[src/rtl/vga_pkg.sv]
// Shared VGA constants, colour/state types and the per-axis bounce step.
package vga_pkg;

  localparam int unsigned H_DISPLAY = 640;
  localparam int unsigned V_DISPLAY = 480;

  typedef logic [11:0] rgb_t;

  localparam rgb_t BG_COLOUR = 12'h111;

  localparam rgb_t PALETTE [8] = '{
    12'hF00, 12'h0F0, 12'h00F, 12'hFF0,
    12'h0FF, 12'hF0F, 12'hF80, 12'hFFF
  };

  typedef enum logic [1:0] {
    StInit,
    StRun,
    StHold
  } state_t;

  // Direction encoding: positive means right (x) or down (y).
  localparam logic DirPos = 1'b0;
  localparam logic DirNeg = 1'b1;

  typedef struct packed {
    logic [9:0] pos;
    logic       dir;
    logic       bounce;
  } axis_t;

  // One frame step on one axis; 11-bit arithmetic so neither edge can wrap.
  function automatic axis_t step_axis(input logic [9:0]  pos,
                                      input logic        dir,
                                      input logic [2:0]  speed,
                                      input logic [10:0] bound);
    axis_t       r;
    logic [10:0] pos_w;
    logic [10:0] spd_w;
    logic [10:0] sum;
    pos_w    = {1'b0, pos};
    spd_w    = {8'd0, speed};
    r.pos    = pos;
    r.dir    = dir;
    r.bounce = 1'b0;
    if (dir == DirPos) begin
      sum = pos_w + spd_w;
      if (sum > bound) begin
        r.pos    = bound[9:0];
        r.dir    = DirNeg;
        r.bounce = 1'b1;
      end else begin
        r.pos = sum[9:0];
      end
    end else begin
      sum = pos_w - spd_w;
      if (pos_w < spd_w) begin
        r.pos    = '0;
        r.dir    = DirPos;
        r.bounce = 1'b1;
      end else begin
        r.pos = sum[9:0];
      end
    end
    return r;
  endfunction

endpackage

[src/rtl/pipe_delay.sv]
// Fixed-depth shift delay with asynchronous reset to a chosen value.
module pipe_delay #(
  parameter int unsigned             WIDTH     = 1,
  parameter int unsigned             DEPTH     = 2,
  parameter logic [WIDTH-1:0]        RESET_VAL = '0
) (
  input  logic             clk_i,
  input  logic             reset_i,
  input  logic [WIDTH-1:0] d_i,
  output logic [WIDTH-1:0] q_o
);

  logic [WIDTH-1:0] stage_q [DEPTH];
  logic [WIDTH-1:0] stage_d [DEPTH];

  // Each stage takes the previous one; stage 0 takes the input.
  always_comb begin
    stage_d[0] = d_i;
    for (int i = 1; i < DEPTH; i++) begin
      stage_d[i] = stage_q[i-1];
    end
  end

  // Shift register, cleared to the inactive value on reset.
  always_ff @(posedge clk_i or posedge reset_i) begin
    if (reset_i) begin
      for (int i = 0; i < DEPTH; i++) begin
        stage_q[i] <= RESET_VAL;
      end
    end else begin
      for (int i = 0; i < DEPTH; i++) begin
        stage_q[i] <= stage_d[i];
      end
    end
  end

  assign q_o = stage_q[DEPTH-1];

endmodule

[src/rtl/bounce_box_gen.sv]
// Bouncing square overlay for a 640x480 VGA timing stream.
// Motion updates once per frame in vertical blanking; pixel path is two stages.
module bounce_box_gen
  import vga_pkg::*;
#(
  parameter int unsigned BOX_SIZE = 32,
  parameter int unsigned X0       = 304,
  parameter int unsigned Y0       = 224
) (
  input  logic        clk_i,
  input  logic        reset_i,
  input  logic        hsync_ni,
  input  logic        vsync_ni,
  input  logic        display_enable_i,
  input  logic [9:0]  hpos_i,
  input  logic [9:0]  vpos_i,
  input  logic        pause_i,
  input  logic [2:0]  speed_i,
  output logic        hsync_no,
  output logic        vsync_no,
  output logic [11:0] rgb_o
);

  localparam logic [10:0] XBound = 11'(H_DISPLAY - BOX_SIZE);
  localparam logic [10:0] YBound = 11'(V_DISPLAY - BOX_SIZE);
  localparam logic [10:0] Size   = 11'(BOX_SIZE);

  state_t     state_q, state_d;
  logic [9:0] box_x_q, box_x_d, box_y_q, box_y_d;
  logic       dir_x_q, dir_x_d, dir_y_q, dir_y_d;
  logic [2:0] pal_idx_q, pal_idx_d;

  logic  frame_tick;
  axis_t ax, ay;

  // First line of vertical blanking: the box never moves during a visible frame.
  assign frame_tick = (vpos_i == 10'(V_DISPLAY)) && (hpos_i == 10'd0);

  assign ax = step_axis(box_x_q, dir_x_q, speed_i, XBound);
  assign ay = step_axis(box_y_q, dir_y_q, speed_i, YBound);

  // Next motion state; only a tick seen while already running moves the box.
  always_comb begin
    state_d   = state_q;
    box_x_d   = box_x_q;
    box_y_d   = box_y_q;
    dir_x_d   = dir_x_q;
    dir_y_d   = dir_y_q;
    pal_idx_d = pal_idx_q;
    if (frame_tick) begin
      unique case (state_q)
        StInit: state_d = StRun;
        StRun: begin
          box_x_d = ax.pos;
          box_y_d = ay.pos;
          dir_x_d = ax.dir;
          dir_y_d = ay.dir;
          // A corner hit counts as a single bounce.
          if (ax.bounce || ay.bounce) pal_idx_d = pal_idx_q + 3'd1;
          if (pause_i) state_d = StHold;
        end
        StHold: if (!pause_i) state_d = StRun;
        default: state_d = StInit;
      endcase
    end
  end

  // Motion FSM and box registers.
  always_ff @(posedge clk_i or posedge reset_i) begin
    if (reset_i) begin
      state_q   <= StInit;
      box_x_q   <= 10'(X0);
      box_y_q   <= 10'(Y0);
      dir_x_q   <= DirPos;
      dir_y_q   <= DirPos;
      pal_idx_q <= '0;
    end else begin
      state_q   <= state_d;
      box_x_q   <= box_x_d;
      box_y_q   <= box_y_d;
      dir_x_q   <= dir_x_d;
      dir_y_q   <= dir_y_d;
      pal_idx_q <= pal_idx_d;
    end
  end

  logic inside_q, inside_d;
  logic de_q;
  rgb_t rgb_q, rgb_d;

  // Stage 1 compare: half-open box [pos, pos+BOX_SIZE) on both axes.
  always_comb begin
    inside_d = ({1'b0, hpos_i} >= {1'b0, box_x_q}) &&
               ({1'b0, hpos_i} <  ({1'b0, box_x_q} + Size)) &&
               ({1'b0, vpos_i} >= {1'b0, box_y_q}) &&
               ({1'b0, vpos_i} <  ({1'b0, box_y_q} + Size));
  end

  // Stage 2 colour mux.
  always_comb begin
    rgb_d = '0;
    if (de_q) rgb_d = inside_q ? PALETTE[pal_idx_q] : BG_COLOUR;
  end

  // Pixel pipeline registers.
  always_ff @(posedge clk_i or posedge reset_i) begin
    if (reset_i) begin
      inside_q <= 1'b0;
      de_q     <= 1'b0;
      rgb_q    <= '0;
    end else begin
      inside_q <= inside_d;
      de_q     <= display_enable_i;
      rgb_q    <= rgb_d;
    end
  end

  logic [1:0] sync_dly;

  pipe_delay #(
    .WIDTH    (2),
    .DEPTH    (2),
    .RESET_VAL(2'b11)
  ) u_sync_dly (
    .clk_i  (clk_i),
    .reset_i(reset_i),
    .d_i    ({hsync_ni, vsync_ni}),
    .q_o    (sync_dly)
  );

  assign hsync_no = sync_dly[1];
  assign vsync_no = sync_dly[0];
  assign rgb_o    = rgb_q;

endmodule

[config.mk]
export PLATFORM = asap7
export DESIGN_NAME = bounce_box_gen
export DESIGN_NICKNAME = d
export VERILOG_FILES = /design/src/rtl/vga_pkg.sv /design/src/rtl/pipe_delay.sv /design/src/rtl/bounce_box_gen.sv
export SDC_FILE = /design/constraint.sdc
export NUM_CORES = 1
export LEC_CHECK = 0
export BUFFER_PORTS_ARGS = -buffer_cell BUFx4_ASAP7_75t_R
export CAP_MARGIN = 20
export CORE_MARGIN = 2
export CORE_UTILIZATION = 60
export CORNER = BC
export DETAILED_ROUTE_END_ITERATION = 12
export PLACE_DENSITY = 0.79
export RECOVER_POWER = 25
export SLEW_MARGIN = 40
export SYNTH_ARGS = -nofsm -noshare
export SYNTH_HDL_FRONTEND = slang
export SYNTH_SLANG_ARGS = --single-unit
[constraint.sdc]
# times in ps, capacitances in fF
create_clock -name clk_i -period 310 [get_ports clk_i]
set_input_delay 31 -clock clk_i [delete_from_list [all_inputs] [get_ports clk_i]]
set_output_delay 31 -clock clk_i [all_outputs]
set_load 1 [all_outputs]
Word level (Yosys, flattened, before mapping):

Memory sizes are Yosys's and may differ from the RTL's.
Cells that the tools add are included.

* memory bits (read-only): 96
* input bits: 29
* latch bits: 0
* memories kept: 1
* word-level logic and storage cells: 61
* RAM bits: 0
* flip-flop bits (word level): 45

Memories
* (no name shown): words 8, width 12, rd ports 1, clocked after Yosys merged registers in 0, write ports 0, line bounce_box_gen.sv:102 `if (de_q) rgb_d = inside_q ? PALETTE[pal_idx_q] : BG_COLOUR;`

* order comparisons: 9
* bitwise operators: 1
* reductions and logical operators: 10
* shift-type cells: 0
* $mul: 0
* $add $sub $neg: 7
* multiplexer cells: 17
* divide/modulo/power cells: 0
* eq/ne operators: 5

Operator list (count)
* $mux W12: 6
* $mux W10: 4
* $add A10 B3 Y11: 2
* $add A10 B6 Y11 const B: 2
* $lt A10 B11 Y1: 2
* $ge A10 B10 Y1: 2
* $lt A10 B3 Y1: 2
* $sub A10 B3 Y10: 2
* $mux W2: 6
* $gt A11 B10 Y1 const B: 1
* $gt A11 B9 Y1 const B: 1
* $eq A10 B9 Y1 const B: 1
* $logic_not A10 Y1: 1
* $pmux W2 S3: 1
* $reduce_and A3 Y1: 2
* $ge A4 B4 Y1 const B: 1
* $logic_and A1 B1 Y1: 4
* $ne A2 B2 Y1 const B: 2
* $not A3 Y4: 1
* $add A3 B1 Y3 const B: 1
* $eq A2 B1 Y1 const B: 1
* $eq A2 B2 Y1 const B: 1
* $logic_not A2 Y1: 1
* $reduce_and A2 Y1: 1
* $logic_or A1 B1 Y1: 1

Longest topological paths before layout:

Gate-level depths: netlist of run 1.

* depth in word-level cells: 6
* gate-level depth with buffers: 12
* depth with buffers taken out: 11

By module:

A second synthesis of run 1 with hierarchy kept.

* cell total of the unflattened synthesis: 424
* area, all modules: 54.063 um^2

By module, submodules not included
* bounce_box_gen: area an instance 52.138 um^2, times used 1, sequential area each 13.647 um^2, cells each 414
* pipe_delay: area an instance 1.925 um^2, times used 1, sequential area each 1.516 um^2, cells each 10

Worst setup path before layout of run 1:

OpenSTA, ideal clock, no wires.

* kind: reg-to-reg
* start point: register box_x_q[1]
* end point: register pal_idx_q[0]
* arrival: 280.9 ps
* cell stages (with the launch flop): 11
* required time: 294.6 ps
* slack: 13.8 ps
* clock period less this slack: 296.2 ps
* cell sequence: DFFASRHQNx1 FAx1 FAx1 AND4x1 AND3x1 AND2x2 AOI21x1 AO21x1 AO31x2 AO21x2 XNOR2x1

* word-level cells in the longest chain between the ends: 6
* elaborated cells on any way between the ends: 8

RTL lines
* from (decl): line bounce_box_gen.sv:29 `logic [9:0] box_x_q, box_x_d, box_y_q, box_y_d;`
* from (signal assigned): line bounce_box_gen.sv:72 `box_x_q <= 10'(X0);`
* from (signal assigned): line bounce_box_gen.sv:79 `box_x_q <= box_x_d;`
* $add A10 B3 Y11: line vga_pkg.sv:47 `sum = pos_w + spd_w;`
* $gt A11 B10 Y1: line vga_pkg.sv:48 `if (sum > bound) begin`
* $mux W2: line vga_pkg.sv:48
* $mux W12 (*): line vga_pkg.sv:46 `if (dir == DirPos) begin`
* $logic_or A1 B1 Y1 (*): line bounce_box_gen.sv:59 `if (ax.bounce || ay.bounce) pal_idx_d = pal_idx_q + 3'd1;`
* $reduce_and A3 Y1 (no source line) (*)
* to (signal assigned): line bounce_box_gen.sv:83 `pal_idx_q <= pal_idx_d;`
* to (decl): line bounce_box_gen.sv:31 `logic [2:0] pal_idx_q, pal_idx_d;`

Mark *: on every way between the ends. The rest lies on a longest branch, timed or not.
A chain may end at the register's enable or synchronous reset.

Final worst setup path of run 1:

* start point: register box_y_q[0]
* end point: register pal_idx_q[1]

* word-level cells in the longest chain between the ends: 6
* elaborated cells on any way between the ends: 8

RTL lines
* from (decl): line bounce_box_gen.sv:29
* from (signal assigned): line bounce_box_gen.sv:73 `box_y_q <= 10'(Y0);`
* from (signal assigned): line bounce_box_gen.sv:80 `box_y_q <= box_y_d;`
* $add A10 B3 Y11: line vga_pkg.sv:47
* $gt A11 B9 Y1: line vga_pkg.sv:48
* $mux W2: line vga_pkg.sv:48
* $mux W12 (*): line vga_pkg.sv:46
* $logic_or A1 B1 Y1 (*): line bounce_box_gen.sv:59
* $reduce_and A3 Y1 (no source line) (*)

Marked as above.

==> results of run 1 <==
## stage by stage
stage / utilization / instance area [µm²]
floorplan: - / 54.4
global placement: 0.701 / 59.7
detailed placement: 0.701 / 59.7
CTS: 0.712 / 60.7
global route: 0.715 / 60.9
finish: 0.715 / 60.9
## synth_stat cells (all sizes together)
cell and instances:
XOR2 2, NOR2 17, OR3 18, OA21 24, AO211 2, AO31 1
AND2 20, OA22 4, MAJ 12, OAI22 1, AOI21 9, OR4 8
OA211 13, OR5 3, OAI21 7, AO21 42, AND3 17, AO22 9
AND4 7, AO222 1, DFFASRHQN 40, AO221 11, FA 6, AO32 6
OA222 4, NOR3 2, OA31 2, TIEHI 1, BUF 28, NAND2 9
XNOR2 18, AND5 1, OR2 12, INV 57, NAND3 1
## layer usage
layer | GRT usage | share of wire
M2 | 0.188 | 0.37
M3 | 0.158 | 0.49
M4 | 0.0222 | 0.12
M5 | 0.0150 | 0.016
M6 | 0 | 0
M7 | 0 | 0
## kinds of logic (layout without fill, tap and decap cells)
group | count (synthesis) | count (layout) | synth area share
AOI/OAI and AO/OA | 136 | 136 | 0.300
and+or+nand+nor | 115 | 115 | 0.204
xor gates and xnor gates | 20 | 20 | 0.0618
other | 1 | 40 | 0.000831
adders and majority gates | 18 | 18 | 0.0532
buffers and inverters | 85 | 128 | 0.0914
DFF | 40 | 40 | 0.288
## where the power goes
part           switching [mW]  internal, mW
sequential            0.00107         0.132
clock                  0.0719        0.0479
combinational          0.0344        0.0341
## worst reg2reg max path: cells and delay by family, from the launching register on
family | cells | stage delay (ps)
AO/OA/AOI/OAI | 4 | 91
AND/OR/NAND/NOR | 2 | 44
flip-flops | 1 | 48
adder cells (fa/ha/maj) | 1 | 19
buffers and inverters | 1 | 12
XOR/XNOR | 3 | 70
## layout make-up
class | instances | share of cell area
Inverter | 57 | 0.0433
Timing Repair Buffer | 63 | 0.0988
Sequential cell | 40 | 0.249
Clock inverter | 2 | 0.00263
Tap cell | 68 | 0.0325
Clock buffer | 6 | 0.00981
Tie cell | 40 | 0.0287
Multi-Input combinational cell | 289 | 0.535
## registers in the layout, summed over array words and instances (netlist names)
register	cells
u_sync_dly.stage_d	2
box_x_q	10
rgb_o	7
state_q	2
inside_q	1
dir_x_q	1
dir_y_q	1
box_y_q	10
u_sync_dly.q_o	2
de_q	1
pal_idx_q	3
## worst min path at each step
| stage | slack, ps | endpoint |
|---|---|---|
| finish | 7 | state_q[1] |
| global route | 4 | state_q[1] |
| CTS | 1 | u_sync_dly.stage_d[1] |
| detailed placement | 31 | u_sync_dly.q_o[1] |
| global placement | 32 | u_sync_dly.q_o[1] |
| floorplan | 21 | de_q |
## timing repair
| item | in CTS | in global routing |
|---|---|---|
| endpoints found under the setup margin | 0 | 1 |
| hold buffers | 3 | 3 |
| resized for setup | 0 | 1 |
| endpoints found under the hold margin | 3 | 3 |
## layout by cell type (no fill, tap or decap), types with 9 or more instances in the layout
cell type / netlist / final
OA211x2: 13 / 13
NOR2x1: 17 / 17
MAJx2: 12 / 12
TIEHIx1: 1 / 40
AOI21x1: 9 / 9
XNOR2x2: 15 / 15
AND2x2: 20 / 20
BUFx2: 24 / 12
OA21x2: 24 / 24
INVx1: 54 / 53
DFFASRHQNx1: 40 / 40
OR3x1: 17 / 17
AO221x1: 9 / 9
NAND2x1: 9 / 9
AND3x1: 17 / 17
BUFx3: 2 / 14
BUFx4: 0 / 42
AO21x1: 40 / 40
OR2x2: 11 / 11
==> impl_metrics.json, run 1 <==
{
  "min_path_cells": 2,
  "setup_tns_ps": 0,
  "worst_pin_slew_ps": 144,
  "netlist_area_um2": 52.6,
  "stdcell_count": 565,
  "drive_gt1_frac": 0.392,
  "startpoint_type": "flop",
  "clk_latency_ps": 43,
  "final_max_slew_viol_count": 0,
  "path_buf_inv": 1,
  "ir_worst_vdd_v": 0.00223,
  "multiInputGateArea_um2": 32.6,
  "drc_errors": 0,
  "grt_max_degree": 19,
  "cp-startpoint": "box_y_q[0]",
  "synth_area_leader_cell": "DFFASRHQNx1",
  "placementRows": 34,
  "critPathMaxFanout": 10,
  "grt.overflow.total": 0,
  "area_growth_pct": 15.8,
  "path_cells": "INVx1, AND2x2, FAx1, XOR2x2, XNOR2x2, OA211x2, OA21x2, OA31x2, OR2x6, AO211x2, XNOR2x1",
  "min-delay-path-class": "primary input to flop",
  "fillers": 481,
  "dr.pass1.iters": 4,
  "dieArea_um2": 179,
  "status": "completed",
  "rrSetupSlack_ps": 13,
  "maxCapViolations": 0,
  "setup_viol": 0,
  "seqCellArea_um2": 15.2,
  "yosysWarningCount": 1,
  "slew_headroom": 0.550,
  "syn_inst": 415,
  "worstSetupPathType": "flop to flop",
  "nNetsFinal": 531,
  "m2Wirelength_um": 435,
  "yosysTopAreaCellShare": 0.288,
  "ys_seq_elements": 40,
  "pwr_density_cell_nw_per_um2": 5270,
  "place_congestion": 0.606,
  "wl_m3_um": 571,
  "detail-route-antenna-nets": 0,
  "drt-total-wl_mm": 1.17,
  "rsz0062_at_grt": "false",
  "clock-sinks": 40,
  "synth_area_per_cell_um2": 0.127,
  "vias": 4249,
  "regToRegStartpoint": "box_y_q[0]",
  "fp.dieW_um": 13.4,
  "crit_arrival_ps": 325,
  "htreeDepth": 2,
  "period_minus_slack_ps": 297,
  "ios": 43,
  "initial_core_util": 0.617,
  "leakagePower_nw": 38.0,
  "clkSlewWorstSetupHoldPaths_ps": 31,
  "placement.io_buffers": 42,
  "core_um2": 85.3,
  "hpwl_um": 928,
  "rr_endpoint": "pal_idx_q[1]",
  "hp-start": "pause_i",
  "synthDistinctLibCells": 47,
  "crit_slowest_cell": "DFFASRHQNx1",
  "track_usage": 0.0791,
  "cts_tree": "built",
  "endpoint_kind": "flop",
  "finClkSkew_ps": 4.16,
  "grt_pass1_wl_mm": 1.86,
  "cts_max_path_buffers": 2,
  "grt_pass1_vias": 3705,
  "cp_num_cells": 11,
  "hold_slack_ps": 7.05,
  "die_h_um": 13.4,
  "r2r_cells": 11,
  "crit_path_end": "pal_idx_q[1]",
  "p_total_mw": 0.321,
  "slowest_delay_ps": 48,
  "drtIter0Drc": 199,
  "yosys-top-cells-area": "DFFASRHQNx1 (29%), AO21x1 (6.6%), OA21x2 (4.7%), XNOR2x2 (4.6%), INVx1 (4.5%)",
  "worst_slack_ps": 13.1,
  "vias_per_cell": 7.52,
  "cts_buffers": 5,
  "wire_per_inst_um": 2.07,
  "ys_seq_area_frac": 0.288,
  "crit_family": "compound AO/OA/AOI/OAI gates",
  "clockRootBuffer": "BUFx2",
  "cp_data_required_time_ps": 339,
  "placed_cells": 551,
  "dp_worst_setup_slack_ps": 12.6,
  "timing.final.crit_share": 0.958,
  "fmax_mhz": 3370,
  "antenna_cells": 0,
  "dr_wl_m4_um": 144,
  "finalHoldViolCount": 0,
  "postCtsSetupRepairBufs": 0
}
Power figures use the tool's default switching activity.
==> run 2: changes to the inputs <==
--- a/config.mk
+++ b/config.mk
@@ -16,4 +16,6 @@
 export SLEW_MARGIN = 40
 export SYNTH_ARGS = -nofsm -noshare
 export SYNTH_HDL_FRONTEND = slang
+export SYNTH_HIERARCHICAL = 1
+export SYNTH_MINIMUM_KEEP_SIZE = 0
 export SYNTH_SLANG_ARGS = --single-unit
==> run 2 against run 1 <==
Effect of this change: critical path type unchanged; maximum frequency is 1.9% lower; flip-flop and latch count stayed put; via count is 3.0% higher; cell area is 1.5% higher; register-to-register slack worse by 6 ps; count of clock-buffer cells in the layout is 1 lower; highest routed layer unchanged; sequential share of layout area is 0.36 points lower.
==> impl_metrics.json, run 2 <==
{
  "synth_most_common_cell": "INVx1",
  "nNetsFinal": 537,
  "pwr_density_cell_nw_per_um2": 5060,
  "synth_adder_area_share": 0.0494,
  "yosysTopAreaCellShare": 0.280,
  "core_um2": 86.3,
  "placementRows": 34,
  "finalHoldViolCount": 0,
  "synth_compound_area_frac": 0.316,
  "clkSlewWorstSetupHoldPaths_ps": 32,
  "grt.overflow.total": 0,
  "grt_pass1_vias": 3870,
  "setup_viol": 0,
  "ir_worst_vdd_v": 0.00188,
  "leakagePower_nw": 38.4,
  "ys.flop_type": "DFFASRHQNx1",
  "yosys-top-cells-area": "DFFASRHQNx1 (28%), OA21x2 (5.1%), AO21x1 (4.5%), BUFx2 (4.0%), INVx1 (3.8%)",
  "clkPwrFrac": 0.331,
  "placement.io_buffers": 42,
  "vias": 4375,
  "worstSetupPathType": "flop to flop",
  "hold_slack_ps": 5.47,
  "synth-xor-area-share": 0.0418,
  "finClkSkew_ps": 4.47,
  "fmax_mhz": 3300,
  "worst_pin_slew_ps": 94.5,
  "cts_buffers": 5,
  "period_minus_slack_ps": 303,
  "min-delay-path-class": "primary input to flop",
  "crit_arrival_ps": 331,
  "cp_data_required_time_ps": 338,
  "drive_gt1_frac": 0.394,
  "ys_seq_area_frac": 0.280,
  "ys_top_cells_by_count": "INVx1 (47), DFFASRHQNx1 (40), BUFx2 (30)",
  "detail-route-antenna-nets": 0,
  "place_area_um2": 60.7,
  "antenna_cells": 0,
  "area_growth_pct": 14.4,
  "htreeDepth": 2,
  "sw_frac_of_total": 0.366,
  "cts_max_path_buffers": 2,
  "final_area_um2": 61.8,
  "hpwl_um": 931,
  "postCtsResizedCells": 0,
  "die_h_um": 13.5,
  "clock-sinks": 40,
  "drtIter0Drc": 161,
  "wire_per_inst_um": 2.04,
  "comb_power_share": 0.243,
  "synth_area_per_cell_um2": 0.128,
  "dieArea_um2": 182,
  "status": "completed",
  "synth_area_leader_cell": "DFFASRHQNx1",
  "dr.pass1.iters": 4,
  "startpoint_type": "flop",
  "synth_simple_gate_area_frac": 0.206,
  "slew_headroom": 0.705,
  "p_int_mw": 0.198,
  "vias_per_cell": 7.66,
  "initial_core_util": 0.627,
  "maxCapViolations": 0,
  "layout_commonest_cell": "INVx1",
  "seq_power_share": 0.425,
  "ys_seq_elements": 40,
  "critPathMaxFanout": 7,
  "drt-total-wl_mm": 1.17,
  "place_congestion": 0.631,
  "rsz0062_at_grt": "false",
  "grt_pass1_wl_mm": 1.86,
  "grt_max_degree": 26,
  "layout_common_cells": "INVx1 (48), BUFx4 (42), DFFASRHQNx1 (40), TIEHIx1 (40), AO21x1 (28)",
  "p_sw_mw": 0.115,
  "track_usage": 0.0766,
  "endpoint_kind": "flop",
  "netlist_area_um2": 54.1,
  "setup_tns_ps": 0,
  "clockRootBuffer": "BUFx2",
  "synthArstFlopShare": 1.00,
  "synth_comb_area_leader": "compound AO/OA/AOI/OAI gates",
  "syn_inst": 424,
  "drc_errors": 0,
  "ios": 43,
  "timing.final.crit_share": 0.976,
  "cts_tree": "built",
  "fp.dieW_um": 13.5,
  "synthDistinctLibCells": 50,
  "yosysWarningCount": 33,
  "final_max_slew_viol_count": 0,
  "clk_latency_ps": 42
}
run 2: changes by cell type after synthesis, sizes merged, moves of 7 or more:
cell   previous run  this run
AO21             42        28
AO32              6        14
BUF              28        35
OR4               8        15
XNOR2            18        11
run 2: kinds of logic (layout without fill, tap and decap cells):
logic type,count (synthesis),in the layout
other,2,40
AND/OR/NAND/NOR,118,118
AO/OA/AOI/OAI,142,142
buffers and inverters,91,132
XOR/XNOR,14,14
adder cells (fa/ha/maj),17,17
flip-flops,40,40
run 2: worst max-delay path, cell delays in order (launching register included):
cell and delay (ps):
DFFASRHQNx1 71, OA211x2 42, OR5x1 47, AO32x1 34, OR4x1 30, OAI21x1 20, OA22x2 27, XNOR2x1 16
run 2: layer usage:
metal | track usage | part of all wire | up-vias | wire length (µm)
M3 | 0.152 | 0.49 | 369 | 570
M5 | 0.0181 | 0.027 | 0 | 32
M2 | 0.182 | 0.35 | 2342 | 409
M7 | 0 | 0 | - | 0
M6 | 0 | 0 | 0 | 0
M1 | - | - | 1627 | -
M4 | 0.0188 | 0.13 | 37 | 155
run 2: what timing repair did:
item,4_1_cts,5_1_grt
endpoints found under the hold margin,7,4
hold buffers,4,4
setup buffers,0,0
run 2: power by group through the flow:
stage	registers, mW	clock network [mW]	logic (mW)
floorplan	0.137	0	0.0488
global placement	0.137	0	0.0734
detailed placement	0.137	0	0.0740
CTS	0.133	0.105	0.0752
global route	0.133	0.111	0.0797
finish	0.133	0.104	0.0761
run 2: worst paths after layout:
| check | from | to | slack (ps) | depth (start not counted) |
|---|---|---|---|---|
| hold reg to reg | u_sync_dly/stage_d[1] | u_sync_dly/q_o[1] | 35 | 1 |
| hold / removal | pause_i | state_q[1] | 5 | 2 |
| min in group asynchronous | reset_i | u_sync_dly/q_o[0] | 21 | 4 |
| max in group asynchronous | reset_i | box_y_q[7] | 177 | 5 |
| setup reg to reg | box_x_q[1] | pal_idx_q[2] | 7 | 7 |
| setup / recovery | box_x_q[1] | pal_idx_q[2] | 7 | 7 |
run 2: stage by stage:
| stage | total power, mW | util | instances | setup slack (ps) |
|---|---|---|---|---|
| 4_1_cts | 0.313 | 0.714 | 567 | 10.8 |
| 6_report | 0.313 | 0.717 | 571 | 7.39 |
| 3_5_place_dp | 0.211 | 0.704 | 555 | 16.9 |
| 2_1_floorplan | 0.186 | - | 462 | 3.50 |
| 3_3_place_gp | 0.211 | 0.704 | 555 | 21.1 |
| 5_1_grt | 0.324 | 0.717 | 571 | 1.60 |
run 2: cell type report:
cell class                      count  area [µm²]
Multi-Input combinational cell    291        33.1
Tap cell                           68        1.98
Clock inverter                      3       0.262
Inverter                           56        2.77
Sequential cell                    40        15.2
Tie cell                           40        1.75
Fill cell                         453        24.4
Timing Repair Buffer               68        6.43
Clock buffer                        5       0.365
==> run 3: changes to the inputs <==
--- a/config.mk
+++ b/config.mk
@@ -11,6 +11,7 @@
 export CORE_UTILIZATION = 60
 export CORNER = BC
 export DETAILED_ROUTE_END_ITERATION = 12
+export HOLD_SLACK_MARGIN = 15.0
 export PLACE_DENSITY = 0.79
 export RECOVER_POWER = 25
 export SLEW_MARGIN = 40
==> run 3 against run 2 <==
Effect of this change: first-iteration DRC count is 7.5% higher; hold slack better by 18 ps; die area stayed put; global-route usage is 0.12 points higher; critical path depth stayed put; cell area is 0.75% higher; highest routed layer unchanged; wire length is 1.4% higher; combinational power is 3% higher; non-clock buffer count is 6 higher; clock skew is 0.061 ps higher.
==> impl_metrics.json, run 3 (same netlist as run 2, synthesis figures left out) <==
{
  "status": "completed",
  "grt_pass1_wl_mm": 1.88,
  "min-delay-path-class": "primary input to asynchronous set/reset pin",
  "timing.final.crit_share": 0.976,
  "dr.pass1.iters": 4,
  "placementRows": 34,
  "antenna_cells": 0,
  "nNetsFinal": 543,
  "placement.io_buffers": 42,
  "track_usage": 0.0778,
  "area_growth_pct": 15.3,
  "drt-total-wl_mm": 1.18,
  "vias": 4398,
  "maxCapViolations": 0,
  "fmax_mhz": 3310,
  "cp_data_required_time_ps": 339,
  "final_max_slew_viol_count": 0,
  "grt_pass1_vias": 3928,
  "slew_headroom": 0.704,
  "ios": 43,
  "cp-startpoint": "box_x_q[1]",
  "cts_tree": "built",
  "place_congestion": 0.631,
  "rr_endpoint": "pal_idx_q[2]",
  "drtIter0Drc": 173,
  "finClkSkew_ps": 4.53,
  "fillers": 448,
  "wire_per_inst_um": 2.05,
  "cts_max_path_buffers": 2,
  "worstSetupPathType": "flop to flop",
  "ir_worst_vdd_v": 0.00187,
  "htreeDepth": 2,
  "postCtsSetupRepairBufs": 0,
  "drive_gt1_frac": 0.403,
  "clock-sinks": 40,
  "crit_arrival_ps": 331,
  "setup_viol": 0,
  "worst_slack_ps": 7.46,
  "postCtsResizedCells": 0,
  "clkSlewWorstSetupHoldPaths_ps": 32,
  "layout_commonest_cell": "INVx1",
  "initial_core_util": 0.627,
  "dieArea_um2": 182,
  "grt_max_degree": 26,
  "dp_worst_setup_slack_ps": 16.9,
  "worst_pin_slew_ps": 94.7,
  "die_h_um": 13.5,
  "grt.overflow.total": 0,
  "layout_common_cells": "INVx1 (47), BUFx4 (42), DFFASRHQNx1 (40), TIEHIx1 (40), AO21x1 (28)",
  "endpoint_kind": "flop",
  "crit_path_end": "pal_idx_q[2]",
  "ctsHoldBuffers": 13,
  "hpwl_um": 931,
  "fp.dieW_um": 13.5,
  "cts_buffers": 5,
  "rsz0062_at_grt": "false",
  "clockRootBuffer": "BUFx2",
  "critPathMaxFanout": 7,
  "regToRegStartpoint": "box_x_q[1]",
  "vias_per_cell": 7.62,
  "pwr_density_cell_nw_per_um2": 5060,
  "startpoint_type": "flop",
  "detail-route-antenna-nets": 0,
  "drc_errors": 0,
  "period_minus_slack_ps": 303,
  "setup_tns_ps": 0,
  "utilization": 0.722,
  "leakagePower_nw": 38.7,
  "r2r_cells": 7,
  "finalHoldViolCount": 0,
  "rrSetupSlack_ps": 7,
  "core_um2": 86.3,
  "clk_latency_ps": 42
}
run 3: cell count changes in the layout (fill, tap and decap cells not counted), sizes merged:
cell and change:
BUF +6
run 3: per-layer routing:
metal / GRT usage / vias up / part of all wire / wire [µm]
M5: 0.0174 / 0 / 0.026 / 31
M1: - / 1639 / - / -
M4: 0.0183 / 41 / 0.13 / 154
M2: 0.184 / 2372 / 0.35 / 415
M6: 0 / 0 / 0 / 0
M7: 0 / - / 0 / 0
M3: 0.158 / 346 / 0.49 / 582
run 3: worst min path at each step:
stage | slack [ps] | depth (start not counted) | end | from
after global routing | 23 | 3 | box_y_q[8] | reset_i
after global placement | 34 | 1 | u_sync_dly/q_o[1] | u_sync_dly/stage_d[1]
after floorplan | 17 | 1 | u_sync_dly/q_o[0] | reset_i
final | 23 | 3 | box_y_q[8] | reset_i
after detailed placement | 35 | 1 | u_sync_dly/q_o[1] | u_sync_dly/stage_d[1]
after CTS | 17 | 3 | state_q[1] | pause_i
run 3: critical path, stage by stage (launching register included):
cell,delay [ps]
DFFASRHQNx1,71
OA211x2,43
OR5x1,47
AO32x1,34
OR4x1,30
OAI21x1,20
OA22x2,27
XNOR2x1,16
run 3: cell type report:
cell class | count | area, µm² | area share
tie cells | 40 | 1.75 | 0.0281
multi-input cells | 291 | 33.1 | 0.532
flip-flops and latches | 40 | 15.2 | 0.243
inverters | 56 | 2.80 | 0.0449
repair buffers | 74 | 6.87 | 0.110
clock buffers | 5 | 0.365 | 0.00585
well taps | 68 | 1.98 | 0.0318
clock inverters | 3 | 0.262 | 0.00421
run 3: per-stage QoR:
step	power [mW]	area, µm²	hold WS (ps)	std cells
global route	0.326	62.3	22.7	577
floorplan	0.186	55.7	17.3	462
detailed placement	0.211	60.7	34.7	555
CTS	0.315	62.3	17.2	576
finish	0.315	62.3	23.0	577
global placement	0.211	60.7	34.4	555
run 3: where the power goes:
part	switching, mW	total (mW)	internal, mW
combinational	0.0393	0.0781	0.0388
clock	0.0749	0.104	0.0291
sequential	0.00146	0.133	0.132
